The PDK used here is IHP SG13G2 with a modified .lib file: the timing, capacitance and power values were changed, while the .lef, .gds and wire RC files are unchanged. All results below are for the modified .lib, and differ from what the original PDK gives.

### src/rtl/timer_pkg.sv
// -----------------------------------------------------------------------------
// timer_pkg
// Shared types and constants for the multi-channel interval timer.
//   timer_state_t  : per-channel FSM state (IDLE, RUN)
//   MODE_ONESHOT   : channel returns to IDLE after its first expiry
//   MODE_PERIODIC  : channel reloads and keeps running after each expiry
// -----------------------------------------------------------------------------
package timer_pkg;

  typedef enum logic {
    IDLE = 1'b0,
    RUN  = 1'b1
  } timer_state_t;

  localparam logic MODE_ONESHOT  = 1'b0;
  localparam logic MODE_PERIODIC = 1'b1;

endpackage : timer_pkg

### src/rtl/tick_divider.sv
// -----------------------------------------------------------------------------
// tick_divider
// Free-running prescaler shared by all timer channels. Counts 0..PRESCALE-1
// from reset and raises tick during the cycle in which it holds PRESCALE-1.
//
// Parameters:
//   PRESCALE : clk cycles per tick (>=1; 1 = tick every cycle)
// Ports:
//   clk  in  system clock, rising edge
//   rst  in  asynchronous active-high reset
//   tick out one-cycle tick strobe
// -----------------------------------------------------------------------------
module tick_divider #(
  parameter int PRESCALE = 1
) (
  input  logic clk,
  input  logic rst,
  output logic tick
);

  // A one-bit counter is kept for PRESCALE=1; it simply stays at zero,
  // which makes tick permanently high.
  localparam int            CW   = (PRESCALE > 1) ? $clog2(PRESCALE) : 1;
  localparam logic [CW-1:0] LAST = CW'(PRESCALE - 1);

  logic [CW-1:0] r_cnt;

  always_ff @(posedge clk or posedge rst) begin
    if (rst) begin
      r_cnt <= '0;
    end else if (r_cnt == LAST) begin
      r_cnt <= '0;
    end else begin
      r_cnt <= r_cnt + CW'(1);
    end
  end

  assign tick = (r_cnt == LAST);

endmodule : tick_divider

### src/rtl/multi_channel_timer.sv
// -----------------------------------------------------------------------------
// multi_channel_timer
// Bank of CHANNELS independent interval timers sharing one prescaled tick.
// Each channel latches a terminal count and a mode on start, counts ticks
// from 0 up to the terminal count, and emits a one-cycle done pulse when a
// tick arrives while the count equals the terminal count.
//
// Parameters:
//   CHANNELS : number of timer channels (>=1)
//   WIDTH    : counter / period width per channel (>=1)
//   PRESCALE : clk cycles per timer tick (>=1)
// Ports:
//   clk    in  system clock, rising edge
//   rst    in  asynchronous active-high reset
//   start  in  [CHANNELS]        per-channel start/restart strobe
//   stop   in  [CHANNELS]        per-channel abort strobe (wins over start)
//   mode   in  [CHANNELS]        0 = one-shot, 1 = periodic (sampled on start)
//   period in  [CHANNELS*WIDTH]  terminal count, channel i at [i*WIDTH +: WIDTH]
//   count  out [CHANNELS*WIDTH]  current count per channel
//   busy   out [CHANNELS]        channel is in RUN
//   done   out [CHANNELS]        one-cycle expiry pulse
// -----------------------------------------------------------------------------
module multi_channel_timer
  import timer_pkg::*;
#(
  parameter int CHANNELS = 4,
  parameter int WIDTH    = 16,
  parameter int PRESCALE = 1
) (
  input  logic                      clk,
  input  logic                      rst,
  input  logic [CHANNELS-1:0]       start,
  input  logic [CHANNELS-1:0]       stop,
  input  logic [CHANNELS-1:0]       mode,
  input  logic [CHANNELS*WIDTH-1:0] period,
  output logic [CHANNELS*WIDTH-1:0] count,
  output logic [CHANNELS-1:0]       busy,
  output logic [CHANNELS-1:0]       done
);

  logic w_tick;

  tick_divider #(
    .PRESCALE(PRESCALE)
  ) u_tick_divider (
    .clk (clk),
    .rst (rst),
    .tick(w_tick)
  );

  genvar gi;
  generate
    for (gi = 0; gi < CHANNELS; gi++) begin : g_ch
      timer_state_t     r_state,  w_state_next;
      logic [WIDTH-1:0] r_count,  w_count_next;
      logic [WIDTH-1:0] r_period, w_period_next;
      logic             r_mode,   w_mode_next;
      logic             r_done,   w_done_next;
      logic [WIDTH-1:0] w_period_in;

      assign w_period_in = period[gi*WIDTH +: WIDTH];

      always_ff @(posedge clk or posedge rst) begin
        if (rst) begin
          r_state  <= IDLE;
          r_count  <= '0;
          r_period <= '0;
          r_mode   <= MODE_ONESHOT;
          r_done   <= 1'b0;
        end else begin
          r_state  <= w_state_next;
          r_count  <= w_count_next;
          r_period <= w_period_next;
          r_mode   <= w_mode_next;
          r_done   <= w_done_next;
        end
      end

      always_comb begin
        w_state_next  = r_state;
        w_count_next  = r_count;
        w_period_next = r_period;
        w_mode_next   = r_mode;
        w_done_next   = 1'b0;

        unique case (r_state)
          IDLE: begin
            // A simultaneous stop suppresses the start, so the channel
            // stays idle.
            if (start[gi] && !stop[gi]) begin
              w_period_next = w_period_in;
              w_mode_next   = mode[gi];
              w_count_next  = '0;
              w_state_next  = RUN;
            end
          end

          RUN: begin
            if (stop[gi]) begin
              w_count_next = '0;
              w_state_next = IDLE;
            end else if (start[gi]) begin
              // Restart swallows any tick landing in the same cycle.
              w_period_next = w_period_in;
              w_mode_next   = mode[gi];
              w_count_next  = '0;
            end else if (w_tick) begin
              if (r_count == r_period) begin
                w_done_next  = 1'b1;
                w_count_next = '0;
                if (r_mode != MODE_PERIODIC) begin
                  w_state_next = IDLE;
                end
              end else begin
                // count never passes r_period, so this cannot wrap.
                w_count_next = r_count + WIDTH'(1);
              end
            end
          end

          default: begin
            w_state_next = IDLE;
          end
        endcase
      end

      assign count[gi*WIDTH +: WIDTH] = r_count;
      assign busy[gi]                 = (r_state == RUN);
      assign done[gi]                 = r_done;
    end
  endgenerate

endmodule : multi_channel_timer
### config.mk
export PLATFORM = ihp-sg13g2
export DESIGN_NAME = multi_channel_timer
export DESIGN_NICKNAME = d
export VERILOG_FILES = /design/src/rtl/timer_pkg.sv /design/src/rtl/tick_divider.sv /design/src/rtl/multi_channel_timer.sv
export SDC_FILE = /design/constraint.sdc
export NUM_CORES = 1
export LEC_CHECK = 0
export BUFFER_PORTS_ARGS = -buffer_cell sg13g2_buf_1
export CAP_MARGIN = 20
export CORE_MARGIN = 25
export CORE_UTILIZATION = 45
export DETAILED_ROUTE_END_ITERATION = 8
export HOLD_SLACK_MARGIN = 0.15
export LIB_FILES = /design/modified/sg13g2_stdcell_typ_1p20V_25C.lib
export MAX_ROUTING_LAYER = Metal4
export PLACE_DENSITY = 0.69
export SLEW_MARGIN = 25
export SYNTH_ARGS = -nofsm -noshare
export SYNTH_HDL_FRONTEND = slang
export SYNTH_SLANG_ARGS = --single-unit
### constraint.sdc
create_clock -name clk -period 4.2 [get_ports clk]
set_input_delay 0.21 -clock clk [delete_from_list [all_inputs] [get_ports clk]]
set_output_delay 0.21 -clock clk [all_outputs]
set_load 0.03 [all_outputs]
### ihp-sg13g2_excerpts/config.mk
# From ihp-sg13g2/config.mk (excerpt)
# The design's config.mk overrides what is set with ?=.
export DONT_USE_CELLS += \
sg13g2_lgcp_1 \
sg13g2_sighold \
sg13g2_slgcp_1 \
sg13g2_dfrbp_2
export MIN_ROUTING_LAYER    ?= Metal2
export MAX_ROUTING_LAYER    ?= Metal5
### ihp-sg13g2_excerpts/tech.lef
# From ihp-sg13g2/lef/sg13g2_tech.lef (excerpt)
LAYER Metal2
  TYPE ROUTING ;
  DIRECTION VERTICAL ;
  PITCH 0.48 ;
  WIDTH 0.20 ;
END Metal2
LAYER Metal3
  TYPE ROUTING ;
  DIRECTION HORIZONTAL ;
  PITCH 0.42 ;
  WIDTH 0.20 ;
END Metal3
LAYER Metal4
  TYPE ROUTING ;
  DIRECTION VERTICAL ;
  PITCH 0.48 ;
  WIDTH 0.20 ;
END Metal4
LAYER Metal5
  TYPE ROUTING ;
  DIRECTION HORIZONTAL ;
  PITCH 0.42 ;
  WIDTH 0.20 ;
END Metal5
# From ihp-sg13g2/lef/sg13g2_stdcell.lef (excerpt)
SITE CoreSite
  CLASS CORE ;
  SIZE 0.48 BY 3.78 ;
END CoreSite
### ihp-sg13g2_excerpts/setRC.tcl
# From ihp-sg13g2/setRC.tcl (excerpt)
# Resistance in kohm and capacitance in pF, per um of wire. Final timing uses extracted values instead.
set_layer_rc -layer Metal2 -resistance 2.53519E-03 -capacitance 1.69121E-04
set_layer_rc -layer Metal3 -resistance 1.54329E-03 -capacitance 1.82832E-04
set_layer_rc -layer Metal4 -resistance 6.31424E-04 -capacitance 1.66454E-04
set_layer_rc -layer Metal5 -resistance 6.84051E-04 -capacitance 8.57431E-05
set_wire_rc -signal -resistance 2.07259E-03 -capacitance 1.73072E-04
set_wire_rc -clock -resistance 2.48603E-03 -capacitance 1.44812E-04
### ihp-sg13g2_excerpts/modified/cells.lib
/* modified .lib: these are not the original PDK's values */
/* An excerpt, not the whole library; the values are the modified ones that the flow read. Cells:
   for some kinds of gate, the type with the most instances after synthesis of the first run. It
   also covers part of the worst setup path after layout of the first run. Delay tables are given
   for some arcs of that path, cut to the rows and columns near its slews and loads. Of an arc's
   conditions, only those that set its delay on the path are kept. The other tables are samples, cut
   to their first index points. Everything else is left out. */
/* /design/modified/sg13g2_stdcell_typ_1p20V_25C.lib (modified) */
library (sg13g2_stdcell_typ_1p20V_25C) {
  delay_model : table_lookup;
  capacitive_load_unit (1,pf);
  leakage_power_unit : "1pW";
  time_unit : "1ns";
  voltage_unit : "1V";
  input_threshold_pct_fall : 50;
  input_threshold_pct_rise : 50;
  nom_voltage : 1.2;
  output_threshold_pct_fall : 50;
  output_threshold_pct_rise : 50;
  slew_lower_threshold_pct_fall : 20;
  slew_lower_threshold_pct_rise : 20;
  slew_upper_threshold_pct_fall : 80;
  slew_upper_threshold_pct_rise : 80;
  power_lut_template (POWER_7x7ds1) {
    variable_1 : input_transition_time;
    variable_2 : total_output_net_capacitance;
  }
  lu_table_template (TIMING_DELAY_7x7ds1) {
    variable_1 : input_net_transition;
    variable_2 : total_output_net_capacitance;
  }
  power_lut_template (passive_POWER_7x1ds1) {
    variable_1 : input_transition_time;
  }
  cell (sg13g2_a21oi_1) {
    area : 9.072;
    cell_leakage_power : 72.1205;
    pin (Y) {
      direction : "output";
      function : "!((A1*A2)+B1)";
      timing () {
        related_pin : "A1";
        timing_sense : negative_unate;
        timing_type : combinational;
        cell_rise (TIMING_DELAY_7x7ds1) {
          index_1 ("0.0186, 0.0966, 0.174");
          index_2 ("0.001, 0.0234, 0.039");
          values ( \
            "0.0609833, 0.232314, 0.349357", \
            "0.0944421, 0.274511, 0.392105", \
            "0.112758, 0.309988, 0.429078" \
          );
        }
      }
    }
    pin (A1) {
      direction : "input";
      capacitance : 0.00325503;
    }
    pin (A2) {
      direction : "input";
      capacitance : 0.00329345;
    }
    pin (B1) {
      direction : "input";
      capacitance : 0.00310855;
    }
  }
  cell (sg13g2_and2_1) {
    area : 9.072;
    cell_leakage_power : 118.345;
    pin (X) {
      direction : "output";
      function : "(A*B)";
      timing () {
        related_pin : "A";
        timing_sense : positive_unate;
        timing_type : combinational;
        cell_rise (TIMING_DELAY_7x7ds1) {
          index_1 ("0.0186, 0.0966");
          index_2 ("0.001, 0.0234");
          values ( \
            "0.051712, 0.105364", \
            "0.07682, 0.131231" \
          );
        }
      }
    }
    pin (A) {
      direction : "input";
      capacitance : 0.00216118;
    }
    pin (B) {
      direction : "input";
      capacitance : 0.0021557;
    }
  }
  cell (sg13g2_buf_1) {
    area : 7.2576;
    cell_leakage_power : 77.2219;
    pin (X) {
      direction : "output";
      function : "A";
      timing () {
        related_pin : "A";
        timing_sense : positive_unate;
        timing_type : combinational;
        cell_fall (TIMING_DELAY_7x7ds1) {
          index_1 ("0.0186, 0.0966, 0.174, 0.3294, 0.6408, 1.263");
          index_2 ("0.0234, 0.039");
          values ( \
            "0.159679, 0.211306", \
            "0.210361, 0.262086", \
            "0.241927, 0.293813", \
            "0.287992, 0.339737", \
            "0.351163, 0.40296", \
            "0.433502, 0.487182" \
          );
        }
      }
    }
    pin (A) {
      direction : "input";
      capacitance : 0.0026029;
    }
  }
  cell (sg13g2_dfrbpq_1) {
    area : 48.9888;
    cell_leakage_power : 367.572;
    pin (Q) {
      direction : "output";
      function : "IQ";
      timing () {
        related_pin : "CLK";
        timing_sense : non_unate;
        timing_type : rising_edge;
        cell_fall (TIMING_DELAY_7x7ds1) {
          index_1 ("0.0186, 0.0966, 0.174");
          index_2 ("0.001, 0.0234, 0.039");
          values ( \
            "0.157371, 0.2133, 0.248606", \
            "0.195732, 0.25179, 0.287235", \
            "0.221521, 0.277549, 0.312955" \
          );
        }
      }
    }
    pin (CLK) {
      direction : "input";
      capacitance : 0.00218805;
      internal_power () {
        rise_power (passive_POWER_7x1ds1) {
          index_1 ("0.0186, 0.0966");
          values ( \
            "0.0181168, 0.0174832" \
          );
        }
      }
    }
    pin (D) {
      direction : "input";
      capacitance : 0.0011215;
    }
    pin (RESET_B) {
      direction : "input";
      capacitance : 0.00401846;
    }
    ff (IQ,IQN) {
      clear : "RESET_B'";
      clocked_on : "CLK";
      next_state : "D";
    }
  }
  cell (sg13g2_inv_1) {
    area : 5.4432;
    cell_leakage_power : 39.062;
    pin (Y) {
      direction : "output";
      function : "!(A)";
      timing () {
        related_pin : "A";
        timing_sense : negative_unate;
        timing_type : combinational;
        cell_rise (TIMING_DELAY_7x7ds1) {
          index_1 ("0.0186, 0.0966, 0.174");
          index_2 ("0.001, 0.0234");
          values ( \
            "0.01748, 0.0721624", \
            "0.0338584, 0.108272", \
            "0.0420404, 0.136876" \
          );
        }
      }
    }
    pin (A) {
      direction : "input";
      capacitance : 0.00286745;
    }
  }
  cell (sg13g2_mux2_1) {
    area : 18.144;
    cell_leakage_power : 199.535;
    pin (X) {
      direction : "output";
      function : "(!S*A0)+(S*A1)";
      timing () {
        related_pin : "A0";
        timing_sense : positive_unate;
        timing_type : combinational;
        cell_rise (TIMING_DELAY_7x7ds1) {
          index_1 ("0.0186, 0.0966, 0.174");
          index_2 ("0.001, 0.0234, 0.039");
          values ( \
            "0.115088, 0.217964, 0.282628", \
            "0.166823, 0.270183, 0.334988", \
            "0.202027, 0.306689, 0.371702" \
          );
        }
      }
      internal_power () {
        related_pin : "S";
        rise_power (POWER_7x7ds1) {
          index_1 ("0.0186, 0.0966, 0.174");
          index_2 ("0.001, 0.0234, 0.039");
          values ( \
            "0.0147044, 0.0153209, 0.0153655", \
            "0.0145564, 0.0151417, 0.0152363", \
            "0.0145059, 0.0149765, 0.0150763" \
          );
        }
      }
    }
    pin (A0) {
      direction : "input";
      capacitance : 0.00289177;
    }
    pin (A1) {
      direction : "input";
      capacitance : 0.00299999;
    }
    pin (S) {
      direction : "input";
      capacitance : 0.00525232;
    }
  }
  cell (sg13g2_nand2_1) {
    area : 7.2576;
    cell_leakage_power : 66.6214;
    pin (Y) {
      direction : "output";
      function : "!(A*B)";
    }
    pin (A) {
      direction : "input";
      capacitance : 0.00320338;
    }
    pin (B) {
      direction : "input";
      capacitance : 0.00330571;
    }
  }
  cell (sg13g2_nand4_1) {
    area : 10.8864;
    pin (Y) {
      direction : "output";
      function : "!(A*B*C*D)";
      timing () {
        related_pin : "B";
        timing_sense : negative_unate;
        timing_type : combinational;
        cell_rise (TIMING_DELAY_7x7ds1) {
          index_1 ("0.0966, 0.174");
          index_2 ("0.001, 0.0234");
          values ( \
            "0.0676723, 0.156134", \
            "0.0856801, 0.196028" \
          );
        }
        cell_fall (TIMING_DELAY_7x7ds1) {
          index_1 ("0.174, 0.3294");
          index_2 ("0.0234, 0.039");
          values ( \
            "0.352102, 0.492039", \
            "0.414516, 0.560294" \
          );
        }
      }
    }
    pin (A) {
      direction : "input";
      capacitance : 0.00318684;
    }
    pin (B) {
      direction : "input";
      capacitance : 0.00334148;
    }
    pin (C) {
      direction : "input";
      capacitance : 0.00336227;
    }
    pin (D) {
      direction : "input";
      capacitance : 0.00332927;
    }
  }
  cell (sg13g2_nor2_1) {
    area : 7.2576;
    cell_leakage_power : 87.8989;
    pin (Y) {
      direction : "output";
      function : "!(A+B)";
    }
    pin (A) {
      direction : "input";
      capacitance : 0.00279743;
    }
    pin (B) {
      direction : "input";
      capacitance : 0.00268554;
    }
  }
  cell (sg13g2_nor4_1) {
    area : 10.8864;
    pin (Y) {
      direction : "output";
      function : "!(A+B+C+D)";
      timing () {
        related_pin : "C";
        timing_sense : negative_unate;
        timing_type : combinational;
        cell_rise (TIMING_DELAY_7x7ds1) {
          index_1 ("0.0186, 0.0966");
          index_2 ("0.001, 0.0234");
          values ( \
            "0.103489, 0.386421", \
            "0.12886, 0.41381" \
          );
        }
      }
    }
    pin (A) {
      direction : "input";
      capacitance : 0.00274781;
    }
    pin (B) {
      direction : "input";
      capacitance : 0.00276276;
    }
    pin (C) {
      direction : "input";
      capacitance : 0.00273454;
    }
    pin (D) {
      direction : "input";
      capacitance : 0.00260598;
    }
  }
  cell (sg13g2_o21ai_1) {
    area : 9.072;
    cell_leakage_power : 140.57;
    pin (Y) {
      direction : "output";
      function : "!((A1+A2)*B1)";
      timing () {
        related_pin : "A1";
        timing_sense : negative_unate;
        timing_type : combinational;
        cell_rise (TIMING_DELAY_7x7ds1) {
          index_1 ("0.0186, 0.0966, 0.174");
          index_2 ("0.001, 0.0234, 0.039");
          values ( \
            "0.0681783, 0.2281, 0.337604", \
            "0.0972553, 0.261153, 0.370945", \
            "0.116162, 0.28944, 0.399635" \
          );
        }
      }
    }
    pin (A1) {
      direction : "input";
      capacitance : 0.00296696;
    }
    pin (A2) {
      direction : "input";
      capacitance : 0.00293973;
    }
    pin (B1) {
      direction : "input";
      capacitance : 0.00282447;
    }
  }
  cell (sg13g2_or3_1) {
    area : 12.7008;
    cell_leakage_power : 76.8115;
    pin (X) {
      direction : "output";
      function : "(A+B+C)";
      timing () {
        related_pin : "A";
        timing_sense : positive_unate;
        timing_type : combinational;
        cell_rise (TIMING_DELAY_7x7ds1) {
          index_1 ("0.0186, 0.0966");
          index_2 ("0.001, 0.0234");
          values ( \
            "0.0632653, 0.129553", \
            "0.103333, 0.170007" \
          );
        }
      }
    }
    pin (A) {
      direction : "input";
      capacitance : 0.0022051;
    }
    pin (B) {
      direction : "input";
      capacitance : 0.00214849;
    }
    pin (C) {
      direction : "input";
      capacitance : 0.00204262;
    }
  }
  cell (sg13g2_xor2_1) {
    area : 14.5152;
    cell_leakage_power : 151.55;
    pin (X) {
      direction : "output";
      function : "(A^B)";
      timing () {
        related_pin : "B";
        timing_sense : positive_unate;
        timing_type : combinational;
        when : "!A";
        cell_fall (TIMING_DELAY_7x7ds1) {
          index_1 ("0.0966, 0.174");
          index_2 ("0.001, 0.0234");
          values ( \
            "0.140222, 0.218167", \
            "0.166791, 0.246698" \
          );
        }
      }
      internal_power () {
        related_pin : "B";
        rise_power (POWER_7x7ds1) {
          index_1 ("0.0186, 0.0966");
          index_2 ("0.001, 0.0234, 0.039");
          values ( \
            "0.0120971, 0.0113843, 0.0110158", \
            "0.0109108, 0.0108163, 0.0105782" \
          );
        }
      }
    }
    pin (A) {
      direction : "input";
      capacitance : 0.00545801;
    }
    pin (B) {
      direction : "input";
      capacitance : 0.00487883;
    }
  }
}
# results with the modified .lib
**Word level (Yosys, flattened, before mapping)**

Index checks and enable logic that the tools add are counted.

- Flip-flop bits (word level): 141
- Latch bits: 0
- Bits in writable memories: 0
- Memory bits (read-only): 0
- Bits of input ports: 78
- Output and inout bits: 72
- Word-level logic and storage cells: 171
- Memories: 0

- $add $sub $neg: 5
- Multipliers: 0
- Divide/modulo/power cells: 0
- Magnitude comparators: 0
- Equal/unequal tests: 20
- Shift-type cells: 0
- Mux-type cells: 105
- Bitwise gates (word level): 4
- Reduce and logical (&&, ||, !) cells: 16

Operators by type and width:

| cell | count |
|---|---|
| $mux W16 | 32 |
| $pmux W16 S2 | 8 |
| $add A16 B1 Y16 const B | 4 |
| $eq A16 B16 Y1 | 4 |
| $mux W1 | 57 |
| $ne A2 B2 Y1 const B | 12 |
| $ne A4 B4 Y1 const B | 4 |
| $pmux W1 S2 | 8 |
| $reduce_and A3 Y1 | 4 |
| $reduce_and A2 Y1 | 4 |
| $logic_and A1 B1 Y1 | 4 |
| $logic_not A1 Y1 | 4 |
| $not A1 Y1 | 4 |
| $add A1 B1 Y1 const B | 1 |

**Longest topological paths before layout**

Gate-level depths: netlist of the first run.

- Depth after elaboration: 6
- Depth in mapped cells: 8
- Gate-level depth less buffers: 5

**Hierarchy**

From an unflattened synthesis of the first run, not the netlist that was laid out.

- Cells, all modules: 627
- Area, all modules: 13038.3 um2

By module, submodules not included:

| module | times used | cells an instance | area each (um2) |
|---|---|---|---|
| multi_channel_timer | 1 | 625 | 13023.8 |
| tick_divider | 1 | 2 | 14.5 |

**Worst setup path after synthesis of the first run**

OpenSTA, ideal clock, no wires.

- Kind: reg2reg
- From: register g_ch[3].r_count[0]
- To: register g_ch[3].r_count[4]
- Arrival time: 1384 ps
- Slack: 2692 ps
- Stages on the path, launching flop included: 8
- Period minus slack after synthesis: 1508 ps
- Cell sequence: dfrbpq_1 buf_8 xor2_1 nor4_2 nand4_1 a21oi_2 buf_8 nor2_1

- Cells in the longest elaborated chain, start to end: 6
- Elaborated cells between the ends (all ways): 7

RTL lines:

| element | line | source |
|---|---|---|
| from (decl) | multi_channel_timer.sv:55 | `logic [WIDTH-1:0] r_count, w_count_next;` |
| from (signal assigned) | multi_channel_timer.sv:72 | `r_count <= w_count_next;` |
| $add A16 B1 Y16 / $eq A16 B16 Y1 (equally long branches) | multi_channel_timer.sv:116, multi_channel_timer.sv:108 |  |
| $mux W16 (*) | multi_channel_timer.sv:108 | `if (r_count == r_period) begin` |
| $mux W16 (*) | multi_channel_timer.sv:107 | `end else if (w_tick) begin` |
| $mux W16 (*) | multi_channel_timer.sv:102 | `end else if (start[gi]) begin` |
| $mux W16 (*) | multi_channel_timer.sv:99 | `if (stop[gi]) begin` |
| $pmux W16 S2 (*) | multi_channel_timer.sv:86 | `unique case (r_state)` |

Every way passes the cells marked *; elsewhere a longest branch is shown, timed or not. The select of a mux whose other input is x is not followed.
A chain may end at the register's enable or synchronous reset.

**Final worst setup path of the first run**

- From: register g_ch[1].r_count[5]
- To: register g_ch[1].r_count[15]

- Cells in the longest elaborated chain, start to end: 6
- Elaborated cells between the ends (all ways): 7

RTL lines:

| element | line |
|---|---|
| from (decl) | multi_channel_timer.sv:55 |
| from (signal assigned) | multi_channel_timer.sv:72 |
| $add A16 B1 Y16 / $eq A16 B16 Y1 (equally long branches) | multi_channel_timer.sv:116, multi_channel_timer.sv:108 |
| $mux W16 (*) | multi_channel_timer.sv:108 |
| $mux W16 (*) | multi_channel_timer.sv:107 |
| $mux W16 (*) | multi_channel_timer.sv:102 |
| $mux W16 (*) | multi_channel_timer.sv:99 |
| $pmux W16 S2 (*) | multi_channel_timer.sv:86 |

Marked as above.

**Cells and area after synthesis of the first run, for the excerpt's cell types**

Instances and area:

| library cell | count | area of all instances (um2) |
|---|---|---|
| dfrbpq_1 | 140 | 6858.4 |
| xor2_1 | 86 | 1248.3 |
| mux2_1 | 68 | 1233.8 |
| nor2_1 | 57 | 413.7 |
| nand2_1 | 53 | 384.7 |
| nand4_1 | 40 | 435.5 |
| o21ai_1 | 31 | 281.2 |
| inv_1 | 26 | 141.5 |
| buf_1 | 25 | 181.4 |
| nor4_1 | 24 | 261.3 |
| and2_1 | 10 | 90.7 |
| a21oi_1 | 8 | 72.6 |
| or3_1 | 3 | 38.1 |
| types not in the excerpt (15) | 121 | 1364.4 |
| all cells | 692 | 13005.5 |

**Cell delays on the worst setup path of the routed design of the first run**

Loads are pin plus wire capacitance. Wire resistance can move a delay away from a plain table lookup.

- Kind: reg2reg
- Clock arrival at the launching flip-flop: 0.6111 ns

Arcs:

| library cell | pins | edge in and out | input wire delay (ns) | input transition (ns) | fanout | load capacitance (pF) | cell delay (ns) |
|---|---|---|---|---|---|---|---|
| dfrbpq_1 | CLK -> Q | rise -> fall | 0.0000 | 0.0363 | 7 | 0.0373 | 0.2530 |
| xor2_1 | B -> X | fall -> fall | 0.0006 | 0.1218 | 1 | 0.0058 | 0.1658 |
| nor4_1 | C -> Y | fall -> rise | 0.0000 | 0.0953 | 1 | 0.0117 | 0.2639 |
| nand4_1 | B -> Y | rise -> fall | 0.0002 | 0.2681 | 8 | 0.0359 | 0.5044 |
| buf_1 | A -> X | fall -> fall | 0.0004 | 0.4780 | 8 | 0.0317 | 0.3457 |
| buf_1 | A -> X | fall -> fall | 0.0002 | 0.1604 | 8 | 0.0342 | 0.2717 |
| buf_1 | A -> X | fall -> fall | 0.0007 | 0.1659 | 5 | 0.0252 | 0.2443 |
| nand4_1 | B -> Y | fall -> rise | 0.0001 | 0.1262 | 1 | 0.0059 | 0.0956 |
| nand3_1 | C -> Y | rise -> fall | 0.0001 | 0.0696 | 1 | 0.0018 | 0.0894 |

- Arrival time: 2.8470 ns
- Data required time: 4.6909 ns
- Slack: 1.8438 ns

# results with the modified .lib
==> out/results.ini, run 1 <==
[status]
status=finished with violations
violations=fanout limit

[worst_setup_path]
r2r_slack_ns=1.84
cp-end-kind=flip-flop
path_class=reg2reg
reg2reg_to=g_ch[1].r_count[15]$_DFFE_PP0P_
crit_slowest_cell=nand4_1
critical_path.max_fanout=8
crit_top_cell=buf_1
crit_family=simple AND/OR/NAND/NOR gates
timing.rr.start=g_ch[1].r_count[5]$_DFFE_PP0P_
r2r_cells=8
required_ns=4.69
critPathBufInv=3
path_cells=xor2_1 -> nor4_1 -> nand4_1 -> buf_1 -> buf_1 -> buf_1 -> nand4_1 -> nand3_1
slowest_delay_ns=0.50
start_kind=flip-flop
cp_data_arrival_time_ns=2.85

[clock_network]
cts_buffer_depth=3
clk_pin_slew_ns=0.04
h-tree-depth=5
cts.sink_count=140
clockRootBuffer=buf_8
cts_setup_buffers=0
cts_buffers=49
worstSkewPairLatency_ns=0.62
cts_tree=done

[worst_hold_path]
whs_path_depth=2
min_from=g_ch[3].r_state$_DFF_PP0_
min_to=g_ch[3].r_done$_DFF_PP0_
hold_class=reg2reg

[detailed_routing]
routed_via_density=6.017
drc=0
metal4WireLength_microns=573
wl_metal3_microns=12740
routedWlPerCell_microns=28.52
dr.pass1.iters=4
drt_iter0_drc=322
ant_nets=0
routed.top_layer=Metal4
num_vias=5963
drt_wl_total_microns=28260
wl_metal2_microns=14950

[die]
dieArea_sq_mm=0.04840
io-pin-count=150
core_sq_mm=0.02818
nWellTaps=0
die_h_microns=220.0
rows=44
fp.dieW_microns=220.0
start_util_pct=46.15

[yosys]
syn_area_sq_mm=0.01301
yosys_warnings=1
synth_top_cell_by_area=dfrbpq_1
syn_nets=770
netlist.area_leader.share_pct=52.73
synthCells=692
avgSynthCellArea_sq_um=18.79
ys_seq_area_share_pct=52.73
synth_area_leaders=dfrbpq_1 53%, xor2_1 9.6%, mux2_1 9.5%, nand4_1 3.3%, nor2_1 3.2%
synth_cell_types=28
ys_ff_latch=140

[timing]
slew_violations=0
tightest_slew_ns=0.4780
fin_worst_skew_ns=0.01060
drv_fanout=1
setup_viol=0
hold_viol_final=0
relSlewSlack_pct=80.94
finalCritPeriodShare_pct=56.10
rsz0062_at_grt=false
final.setup.tns_ns=0
fin_crit_ns=2.356
fmax_ghz=0.4244

[grt]
grt_pass1_vias=6295
track_usage_pct=10.93
grt_max_degree=17
antenna_found_initial=0
overflow=0
grt_pass1_wl_microns=44210

[pwr]
vdd_ir_drop_max_mv=3.565
p_per_area_mw_per_mm2=339.7
power_mw=5.781
leakagePower_nw=526.0

[placed_design]
dp_cells=841
gp_congestion=0.7000
io_buffers=149
dp_hpwl_microns=20160

[flow_run]
maxCapViolCount=0

[final_layout]
nNetsFinal=1059
fin_util_pct=60.39
syn_to_final_growth_pct=30.85
fin_cells=991
final_common_cell=buf_1
mostFrequentLayoutCells=210 x buf_1, 140 x dfrbpq_1, 89 x dlygate4sd3_1
antenna_cells=0
layout-drive-gt1-share_pct=5.651

where the power goes:
group	switching [mW]	internal (mW)
clock	0.483	1.73
combinational	0.111	0.262
sequential	0.0514	3.14
total	0.645	5.13
registers in the layout, indices dropped and copies added (netlist names):
register / count
g_ch.r_count: 64
g_ch.r_done: 4
g_ch.r_state: 4
g_ch.r_mode: 4
g_ch.r_period: 64
synthesized netlist by cell type:
cell type / n
nand2_1: 53
nand2b_1: 4
buf_4: 5
and2_1: 10
o21ai_1: 31
nand3_1: 33
buf_8: 3
buf_2: 16
nor2_1: 57
or2_1: 3
and4_1: 8
or3_1: 3
dfrbpq_1: 140
a21oi_1: 8
a21oi_2: 5
nor4_2: 2
nor3_1: 16
nand4_1: 40
nor4_1: 24
a22oi_1: 2
xor2_1: 86
a21o_1: 1
inv_1: 26
xnor2_1: 15
and3_1: 3
nor2b_1: 5
buf_1: 25
mux2_1: 68
routing by layer:
metal	global-route usage, %	up-vias
Metal5	-	-
Metal4	0.1092	0
Metal3	12.70	91
Metal2	19.48	2791
Metal1	-	3081
worst reg2reg max path, stage delays in order, from the launching register on:
cell and delay, ns:
dfrbpq_1 0.25, xor2_1 0.17, nor4_1 0.26, nand4_1 0.50
buf_1 0.35, buf_1 0.27, buf_1 0.24, nand4_1 0.10
nand3_1 0.09
layout make-up:
cell class / count / area [sq um]
multi-input cells: 477 / 5536
fillers: 1383 / 11160
clock buffers: 61 / 1591
repair buffers: 287 / 2890
flip-flops and latches: 140 / 6858
inverters: 26 / 141.5
through the flow:
stage          setup slack [ns]  hold slack [ns]  instance area (sq um)
2_1_floorplan             2.152           0.2684                  13010
3_3_place_gp              2.015           0.3320                  13970
3_5_place_dp              1.879           0.3429                  13970
4_1_cts                   1.868           0.3540                  17020
5_1_grt                   1.665           0.3573                  17020
6_report                  1.844           0.3483                  17020
worst max-delay path by stage:
stage	start	end	slack (ns)	cells past startpoint
6_report	g_ch[1].r_count[5]$_DFFE_PP0P_	g_ch[1].r_count[15]$_DFFE_PP0P_	1.84	8
2_1_floorplan	rst	g_ch[0].r_count[0]$_DFFE_PP0P_	2.15	1
4_1_cts	g_ch[1].r_count[15]$_DFFE_PP0P_	g_ch[1].r_count[15]$_DFFE_PP0P_	1.87	8
5_1_grt	g_ch[1].r_count[3]$_DFFE_PP0P_	g_ch[1].r_count[15]$_DFFE_PP0P_	1.66	8
3_5_place_dp	g_ch[1].r_count[3]$_DFFE_PP0P_	g_ch[1].r_count[15]$_DFFE_PP0P_	1.88	8
3_3_place_gp	g_ch[1].r_count[3]$_DFFE_PP0P_	g_ch[1].r_count[15]$_DFFE_PP0P_	2.01	8
cells by family after synthesis:
logic type / after synthesis / synth area share (%)
compound gates: 47 / 3.543
xor+xnor: 101 / 11.27
buf+inv: 75 / 4.701
flops: 140 / 52.73
mux: 68 / 9.487
simple gates: 261 / 18.26
repair_timing:
item,in CTS,in global routing
hold buffers,89,0
hold endpoints to repair,112,0
gates resized for setup,0,0
(Power assumes the default switching activity.)
==> inputs of run 2 (changes only) <==
--- a/config.mk
+++ b/config.mk
@@ -5,6 +5,7 @@
 export SDC_FILE = /design/constraint.sdc
 export NUM_CORES = 1
 export LEC_CHECK = 0
+export ABC_AREA = 1
 export BUFFER_PORTS_ARGS = -buffer_cell sg13g2_buf_1
 export CAP_MARGIN = 20
 export CORE_MARGIN = 25
@@ -13,7 +14,7 @@
 export HOLD_SLACK_MARGIN = 0.15
 export LIB_FILES = /design/modified/sg13g2_stdcell_typ_1p20V_25C.lib
 export MAX_ROUTING_LAYER = Metal4
-export PLACE_DENSITY = 0.69
+export PLACE_DENSITY = 0.7
 export SLEW_MARGIN = 25
 export SYNTH_ARGS = -nofsm -noshare
 export SYNTH_HDL_FRONTEND = slang
==> constraint.sdc (replaced) <==
create_clock -name clk -period 2.4 [get_ports clk]
set_input_delay 0.12 -clock clk [delete_from_list [all_inputs] [get_ports clk]]
set_output_delay 0.12 -clock clk [all_outputs]
set_load 0.03 [all_outputs]
# results with the modified .lib
==> run 2 against run 1 <==
  * The flow still finishes with violations (fanout limit)
  * Worst setup slack got worse by 1.5 ns
  * Sequential power grew 76%
  * Hold slack got worse by 0.092 ns
  * Clock power increased by 74%
  * Synthesized area fell by 5.2%
  * Largest power group unchanged
  * Final area fell by 1.3%
  * Largest cell class unchanged
==> out/results.ini, run 2 <==
[yosys]
synth_comb_area_leader=simple AND/OR/NAND/NOR gates
ys_seq_area_share_pct=55.65
synth_cell_types=28
synth-xor-area-share_pct=5.771
synth_ff_type=dfrbpq_1
avgSynthCellArea_sq_um=17.17
ys_ff_latch=140
synth_area_leaders=dfrbpq_1 56%, mux2_1 7.8%, nor2_1 6.4%, nand2_1 4.3%, xnor2_1 4.0%
yosys.area_share.simple_pct=21.41
synth_top_cell_by_area=dfrbpq_1
synthTopCellsByCount=140 x dfrbpq_1, 108 x nor2_1, 85 x inv_1, 73 x nand2_1, 53 x mux2_1
syn_area_sq_mm=0.01233
muxShareOfSynthArea_pct=7.802
yosysMostFrequentCell=dfrbpq_1
yosys_warnings=1
synth_compound_area_share_pct=4.340
synthCells=718
syn_nets=796
netlist.area_leader.share_pct=55.65

[final_layout]
mostFrequentLayoutCells=201 x buf_1, 140 x dfrbpq_1, 108 x nor2_1
fin_util_pct=62.79
final_common_cell=buf_1
final_area_sq_mm=0.01680
layout-drive-gt1-share_pct=5.703
fillCellCount=1292
syn_to_final_growth_pct=36.33
antenna_cells=0
top_regs=g_ch.r_count: 64 flops, g_ch.r_period: 64 flops
fin_cells=1052
nNetsFinal=1120

[pwr]
pwr-share-comb_pct=7.5
netSwitchingPower_mw=1.197
leakagePower_nw=481.2
pwr-share-clk_pct=37.7
vdd_ir_drop_max_mv=7.268
p_per_area_mw_per_mm2=610.9
internal_power_mw=9.069
power_mw=10.27
sw_frac_of_total_pct=11.66
p_seq_share_pct=54.8

[status]
violations=fanout limit
status=finished with violations

[grt]
antenna_found_initial=0
grt_pass1_wl_microns=42030
grt_max_degree=17
track_usage_pct=11.01
overflow=0
grt_pass1_vias=6238

[clock_network]
cts_tree=done
cts.sink_count=140
cts_buffers=49
clk_pin_slew_ns=0.04
cts_buffer_depth=3
worstSkewPairLatency_ns=0.63
h-tree-depth=5
clockRootBuffer=buf_8

[worst_setup_path]
crit_slowest_cell=dlygate4sd3_1
crit_top_cell=dlygate4sd3_1
cp-end-kind=flip-flop
r2r_cells=7
path_cells=dlygate4sd3_1 -> buf_1 -> inv_1 -> nand2_1 -> inv_1 -> nand2_1 -> dlygate4sd3_1 -> o21ai_1 -> dlygate4sd3_1
start_kind=primary input
required_ns=2.89
slowest_delay_ns=0.59
path_class=in2reg
cp_data_arrival_time_ns=2.53
critical_path.max_fanout=7

[timing]
fin_crit_ns=2.042
finalCritPeriodShare_pct=85.08
rsz0062_at_grt=false
fmax_ghz=0.4897
setup_viol=0
drv_fanout=1
hold_viol_final=0
slew_violations=0
relSlewSlack_pct=85.67
tightest_slew_ns=0.3593
final.setup.tns_ns=0
fin_worst_skew_ns=0.02241

[die]
die_h_microns=215.5
rows=43
core_sq_mm=0.02676
start_util_pct=46.06
io-pin-count=150
fp.dieW_microns=215.5
dieArea_sq_mm=0.04644
nWellTaps=0

[detailed_routing]
routedWlPerCell_microns=25.93
dr.pass1.iters=4
drt_wl_total_microns=27280
drt_iter0_drc=315
num_vias=5886
ant_nets=0
routed_via_density=5.595
drc=0

[placed_design]
gp_congestion=0.6567
io_buffers=149
place_area_sq_mm=0.01358
dp_cells=891
dp_hpwl_microns=20270

[worst_hold_path]
whs_path_depth=4
hold_class=in2reg

[flow_run]
maxCapViolCount=0

run 2: worst max-delay path: cells and delay by family:
| family | cells | cell delay [ns] |
|---|---|---|
| buffers and inverters | 6 | 2.04 |
| and+or+nand+nor | 2 | 0.30 |
| AOI/OAI and AO/OA | 1 | 0.06 |
run 2: metal layers:
layer / vias up / part of all wire [%] / track usage, % / wire length, microns
Metal2: 2643 / 57 / 20.61 / 15550
Metal4: 0 / 2.2 / 0.1146 / 596
Metal1: 3133 / - / - / -
Metal5: - / 0 / - / 0
Metal3: 110 / 41 / 12.03 / 11140
run 2: timing repair:
action                                  4_1_cts  5_1_grt
setup buffers                                 0        0
hold endpoints to repair                    136        0
hold buffers                                100        0
gates resized for setup                       0        0
endpoints found under the setup margin        0        0
run 2: stage by stage:
step	worst slack [ns]	hold slack, ns
final	0.3581	0.2560
after detailed placement	0.6318	0.2994
after CTS	0.3936	0.2256
after global placement	0.6123	0.2955
after floorplan	0.4421	0.2218
after global routing	0.2449	0.2101
run 2: layout make-up:
class | instances | area, sq um | share of cell area (%)
timing repair buffer | 291 | 3037 | 18.08
clock buffer | 61 | 1591 | 9.470
sequential | 140 | 6858 | 40.82
multi-input combinational | 474 | 4846 | 28.84
inverter | 86 | 469.9 | 2.797
run 2: power by group through the flow:
stage	sequential, mW	clock, mW	combinational, mW
after floorplan	5.70	0	0.406
after global placement	5.68	0	0.576
final	5.63	3.87	0.770
after CTS	5.63	3.89	0.763
after global routing	5.65	4.02	0.822
after detailed placement	5.69	0	0.580
run 2: kinds of logic (layout without fill, tap and decap cells):
group | Yosys count | in the layout
and+or+nand+nor | 315 | 315
DFF | 140 | 140
AOI/OAI and AO/OA | 57 | 57
buffers and inverters | 104 | 438
xor gates and xnor gates | 49 | 49
muxes | 53 | 53
run 2: path summary, 6_finish.rpt:
kind / from / end / slack [ns]
max: stop[1] / g_ch[1].r_period[15]$_DFFE_PP0P_ / 0.36
min: period[21] / g_ch[1].r_period[5]$_DFFE_PP0P_ / 0.26
max reg2reg: g_ch[2].r_count[0]$_DFFE_PP0P_ / g_ch[2].r_state$_DFF_PP0_ / 0.59
min reg2reg: g_ch[3].r_period[9]$_DFFE_PP0P_ / g_ch[3].r_period[9]$_DFFE_PP0P_ / 0.31
max in group asynchronous: rst / g_ch[0].r_period[7]$_DFFE_PP0P_ / 1.08
min in group asynchronous: rst / g_ch[0].r_count[1]$_DFFE_PP0P_ / 0.62
